File: src/rtl/imem_loader.sv
// imem_loader: receives a framed byte stream (length, little-endian words, XOR
// checksum) and writes it word by word into the instruction RAM, holding the
// core in reset for the whole session.
module imem_loader #(
  parameter int unsigned ADDR_WIDTH     = 9,
  parameter int unsigned TIMEOUT_CYCLES = 1000000
) (
  input  logic                  clka,
  input  logic                  rsta_n,
  input  logic                  start,
  input  logic [7:0]            rx_data,
  input  logic                  rx_valid,
  output logic                  rx_ready,
  output logic [ADDR_WIDTH-1:0] addra,
  output logic [31:0]           dina,
  output logic                  wea,
  output logic                  cpu_hold,
  output logic                  busy,
  output logic                  done,
  output logic                  err,
  output logic [1:0]            err_code,
  output logic [ADDR_WIDTH:0]   words_loaded
);

  localparam int unsigned MAX_WORDS = 1 << ADDR_WIDTH;
  localparam int unsigned TW        = $clog2(TIMEOUT_CYCLES + 1);
  localparam logic [1:0]  ERR_LEN   = 2'b01;
  localparam logic [1:0]  ERR_TMO   = 2'b10;
  localparam logic [1:0]  ERR_CSUM  = 2'b11;
  localparam logic [ADDR_WIDTH:0] WL_ONE = (ADDR_WIDTH + 1)'(1);

  typedef enum logic [2:0] {
    S_IDLE, S_LEN0, S_LEN1, S_DATA, S_WRITE, S_CSUM, S_DONE, S_ERR
  } state_t;

  state_t              state;
  logic [7:0]          len_lo;
  logic [7:0]          csum;
  logic [ADDR_WIDTH:0] n_words;
  logic [23:0]         word_buf;
  logic [1:0]          byte_idx;
  logic [TW-1:0]       tcnt;

  logic                accept;
  logic                rx_state;
  logic [15:0]         len_c;
  logic                len_ok;
  logic                tmo;
  logic [ADDR_WIDTH:0] wl_next;

  // Byte-receiving states open the handshake; decoded from the state register only
  assign rx_state = (state == S_LEN0) || (state == S_LEN1) ||
                    (state == S_DATA) || (state == S_CSUM);
  assign rx_ready = rx_state;
  assign accept   = rx_valid && rx_ready;
  assign len_c    = {rx_data, len_lo};
  assign len_ok   = (len_c != 16'd0) && (32'(len_c) <= MAX_WORDS);
  assign tmo      = (32'(tcnt) == (TIMEOUT_CYCLES - 32'd1));
  assign wl_next  = words_loaded + WL_ONE;

  // Session FSM with all status and RAM-port outputs registered
  always_ff @(posedge clka or negedge rsta_n) begin
    if (!rsta_n) begin
      state        <= S_IDLE;
      len_lo       <= 8'd0;
      csum         <= 8'd0;
      n_words      <= '0;
      word_buf     <= 24'd0;
      byte_idx     <= 2'd0;
      tcnt         <= '0;
      addra        <= '0;
      dina         <= 32'd0;
      wea          <= 1'b0;
      cpu_hold     <= 1'b0;
      busy         <= 1'b0;
      done         <= 1'b0;
      err          <= 1'b0;
      err_code     <= 2'b00;
      words_loaded <= '0;
    end else begin
      wea <= 1'b0;

      // Idle-gap watchdog; an accept in the same cycle takes priority
      if (rx_state && !accept) begin
        if (tmo) begin
          state    <= S_ERR;
          err      <= 1'b1;
          err_code <= ERR_TMO;
          busy     <= 1'b0;
        end else begin
          tcnt <= tcnt + TW'(1);
        end
      end

      case (state)
        S_IDLE, S_DONE, S_ERR: begin
          if (start) begin
            state        <= S_LEN0;
            busy         <= 1'b1;
            cpu_hold     <= 1'b1;
            done         <= 1'b0;
            err          <= 1'b0;
            err_code     <= 2'b00;
            words_loaded <= '0;
            tcnt         <= '0;
          end
        end
        S_LEN0: begin
          if (accept) begin
            len_lo <= rx_data;
            csum   <= rx_data;
            tcnt   <= '0;
            state  <= S_LEN1;
          end
        end
        S_LEN1: begin
          if (accept) begin
            csum <= csum ^ rx_data;
            tcnt <= '0;
            if (len_ok) begin
              n_words  <= (ADDR_WIDTH + 1)'(len_c);
              byte_idx <= 2'd0;
              state    <= S_DATA;
            end else begin
              state    <= S_ERR;
              err      <= 1'b1;
              err_code <= ERR_LEN;
              busy     <= 1'b0;
            end
          end
        end
        S_DATA: begin
          if (accept) begin
            csum     <= csum ^ rx_data;
            tcnt     <= '0;
            byte_idx <= byte_idx + 2'd1;
            if (byte_idx == 2'd3) begin
              dina  <= {rx_data, word_buf};
              addra <= words_loaded[ADDR_WIDTH-1:0];
              wea   <= 1'b1;
              state <= S_WRITE;
            end else begin
              word_buf <= {rx_data, word_buf[23:8]};
            end
          end
        end
        S_WRITE: begin
          words_loaded <= wl_next;
          state        <= (wl_next < n_words) ? S_DATA : S_CSUM;
        end
        S_CSUM: begin
          if (accept) begin
            tcnt <= '0;
            busy <= 1'b0;
            if (rx_data == csum) begin
              state    <= S_DONE;
              done     <= 1'b1;
              cpu_hold <= 1'b0;
            end else begin
              state    <= S_ERR;
              err      <= 1'b1;
              err_code <= ERR_CSUM;
            end
          end
        end
        default: state <= S_IDLE;
      endcase
    end
  end

endmodule

File: config.mk
export PLATFORM = ihp-sg13g2
export DESIGN_NAME = imem_loader
export DESIGN_NICKNAME = d
export VERILOG_FILES = /design/src/rtl/imem_loader.sv
export SDC_FILE = /design/constraint.sdc
export NUM_CORES = 1
export LEC_CHECK = 0
export BUFFER_PORTS_ARGS = -buffer_cell sg13g2_buf_4
export CAP_MARGIN = 20
export CORE_ASPECT_RATIO = 1.4
export CORE_MARGIN = 30
export CORE_UTILIZATION = 32
export DETAILED_ROUTE_END_ITERATION = 7
export PLACE_DENSITY_LB_ADDON = 0.05
export SETUP_SLACK_MARGIN = 0.1
export SYNTH_ARGS = -nofsm -noshare
export SYNTH_HDL_FRONTEND = slang
export SYNTH_SLANG_ARGS = --single-unit
export TNS_END_PERCENT = 100
File: constraint.sdc
create_clock -name clka -period 1.65 [get_ports clka]
set_input_delay 0.165 -clock clka [delete_from_list [all_inputs] [get_ports clka]]
set_output_delay 0.165 -clock clka [all_outputs]
set_load 0.01 [all_outputs]
==> qor.csv <==
stage,metric,value,unit
min_path,hold_path_depth,3,
final_layout,drive_gt1_share,19.56,%
drt,drt-total-wl,24.06,mm
drt,top_layer_used,Metal4,
synthesis,ys.flop_type,dfrbpq_1,
timing,hold_violations,0,
final_layout,fill_cells,2272,
run_status,status,"complete, but fails checks",
grt,grt_max_degree,17,
timing,final_max_slew_viol_count,0,
run_status,violations,max-fanout violations,
clock_network,tritoncts,built,
synthesis,avgSynthCellArea,19.48,um2
timing,fin_skew,0.009166,ns
place,dpl.cell_count,701,
timing,rsz0062_at_grt,true,
floorplanning,boundaryPins,71,
clock_network,clock_path_buffers,3,
clock_network,cts_sinks,133,
setup_path,critPathArrivalTime,1.72,ns
synthesis,synth-seq-area-share,54.66,%
floorplanning,core_area,0.03690,mm2
setup_path,r2r-start,words_loaded[3],
clock_network,clk_latency,0.37,ns
setup_path,r2r_end,state[2],
floorplanning,die_w,223.1,um
drt,first_pass_iters,4,
setup_path,slowest_delay,0.32,ns
flow_run,max-cap-violations,0,
final_layout,final-instance-count-excl-fill,767,
drt,remaining_drc_errors,0,
power_and_ir_drop,p_leak,1.493,uW
min_path,worstHoldEndpoint,csum[5],
grt,grt-ovfl-total,0,
setup_path,end_kind,register,
floorplanning,rows,60,
drt,drt-metal2-wl,12.57,mm
min_path,hp-class,in -> reg,
grt,grt_pass1_wl,36.86,mm
min_path,min_from,rx_data[5],
grt,grt_usage,5.056,%
timing,period_share,89.30,%
final_layout,fin_util,39.47,%
final_layout,synthToLayoutAreaGrowth,22.21,%
setup_path,cp_max_fo,8,
final_layout,diodes,0,
synthesis,synth_warnings,1,
clock_network,cts_root_buf,buf_8,
synthesis,synth.distinct_cells,34,
synthesis,synth_top_area_cell,dfrbpq_1,
floorplanning,taps,0,
final_layout,fin_nets,776,
drt,wl_per_cell,31.37,um
setup_path,path_class,reg -> reg,
timing,timing_worst_slew_pin_value,0.2727,ns
timing,setup_viol,0,
place,portBuffers,70,
power_and_ir_drop,powerDensity,895.8,mW/mm2
grt,grt_pass1_vias,5265,
drt,ant_nets,0,
drt,vias,4867,
synthesis,synth_most_common_cell,dfrbpq_1,
synthesis,syn-cell-area,0.01192,mm2
synthesis,syn_nets,624,
setup_path,startpoint_type,register,
synthesis,yosysTopAreaCellShare,54.66,%
floorplanning,dieArea,0.06434,mm2
synthesis,synthTopCellsByArea,"dfrbpq_1 55%, mux2_1 14%, o21ai_1 4.0%",
synthesis,ys_ff_latch,133,
drt,vias_per_cell,6.346,
synthesis,netlist_instances,612,
floorplanning,start_util,32.30,%
place,place_congestion,0.5061,
drt,drt_iter0_drc,198,
setup_path,r2r_cells,7,
timing,totalNegativeSetupSlack,0,ns
floorplanning,die_h,288.4,um
grt,grt_antenna_before_repair,0,
timing,timing.hold.ws,0.02850,ns
timing,drv_fanout,1,
setup_path,crit_required,1.89,ns
synthesis,ys_top_cells_by_count,"133 x dfrbpq_1, 89 x mux2_1, 53 x o21ai_1",
clock_network,clkTransAtPathRegs,0.03,ns
clock_network,cts_htree_levels,5,
setup_path,crit_top_cell,nand3_1,
setup_path,crit_chain,and4_1 -> nand2_2 -> a21o_1 -> a221oi_1 -> nand3_1 -> or2_1 -> nand3_1,
timing,period_minus_slack,1.473,ns
setup_path,r2r_slack,0.18,ns
drt,dr_wl_metal4,369,um
power_and_ir_drop,irDropWorstVdd,0.009429,V
timing,fmax,0.6787,GHz
place,dp_hpwl,17.91,mm
clock_network,cts_buffers,49,
setup_path,crit_slowest_cell,and4_1,
timing,slew_headroom,89.12,%
drt,wl_metal3,11.12,mm
==> critical path, delay by kind of cell, from the launching register on <==
| family | cells | cell delay [ns] |
|---|---|---|
| compound gates | 2 | 0.36 |
| flops | 1 | 0.27 |
| simple gates | 5 | 0.72 |
==> report_power, final <==
part           internal, uW  switching (uW)
combinational          1430            1120
sequential             5880             544
clock                  2880            1200
total                 10200            2860
==> kinds of logic after synthesis <==
family                    count (synthesis)  share of synthesized area, %
and+or+nand+nor                         192                         15.05
DFF                                     133                         54.66
AOI/OAI and AO/OA                       111                         9.298
muxes                                    89                         13.55
buffers and inverters                    75                         5.982
xor gates and xnor gates                 12                         1.461
==> timing repair <==
item,4_1_cts,5_1_grt
resized for setup,0,3
setup buffers,1,8
hold buffers,1,2
pin swaps,1,3
endpoints found under the hold margin,1,2
setup endpoints to repair,8,12
==> layer usage <==
metal / vias to the layer above / global-route usage, %
Metal1: 2569 / -
Metal2: 2248 / 11.71
Metal3: 50 / 8.569
Metal4: 0 / 0.2196
Metal5: - / 0
==> state kept, by name, indices dropped and copies added (netlist names), 2 cells and up <==
signal,cells
byte_idx,2
csum,8
tcnt,20
err_code,2
word_buf,24
n_words,10
addra,9
len_lo,8
state,3
dina,32
words_loaded,10
==> cell type report <==
| class | instances | area, um2 | area share [%] |
|---|---|---|---|
| Clock inverter | 5 | 27.22 | 0.1868 |
| Clock buffer | 49 | 1504 | 10.33 |
| Sequential cell | 133 | 6516 | 44.73 |
| Multi-Input combinational cell | 404 | 4703 | 32.28 |
| Timing Repair Buffer | 150 | 1677 | 11.51 |
| Inverter | 26 | 141.5 | 0.9715 |
==> stage by stage <==
step / power [uW] / area, um2 / worst slack (ns)
after floorplan: 7900 / 11920 / 0.4043
after global placement: 9021 / 12890 / 0.06988
after detailed placement: 9055 / 12890 / 0.05245
after CTS: 13180 / 14450 / 0.1434
after global routing: 13680 / 14570 / 0.06657
final: 13050 / 14570 / 0.1765
==> cell usage in the layout (no fill, tap or decap), types with 2 or more instances in the layout <==
cell	n
buf_8	33
dlygate4sd3_1	3
buf_16	16
and2_1	16
a22oi_1	6
and4_1	2
or2_1	7
nand3_1	27
nand2b_1	13
mux2_1	89
nor2_1	33
a21o_1	4
buf_2	17
nor4_2	3
nor3_2	3
nor2_2	3
and3_1	2
a221oi_1	14
nor3_1	12
xnor2_1	11
inv_1	31
nand4_1	13
o21ai_1	53
nand3b_1	11
or4_1	2
nand2_1	28
buf_1	57
nor2b_1	11
or3_1	3
a21oi_1	34
dfrbpq_1	133
buf_4	73
==> how the worst max path moves through the flow <==
stage / to / slack [ns] / cells after the start / startpoint
after floorplan: state[2] / 0.40 / 8 / tcnt[16]
after global placement: n_words[2] / 0.07 / 7 / len_lo[6]
after detailed placement: n_words[1] / 0.05 / 7 / len_lo[1]
after CTS: n_words[7] / 0.14 / 8 / len_lo[1]
after global routing: state[2] / 0.07 / 8 / words_loaded[0]
final: state[2] / 0.18 / 7 / words_loaded[3]
(Power assumes the default switching activity.)
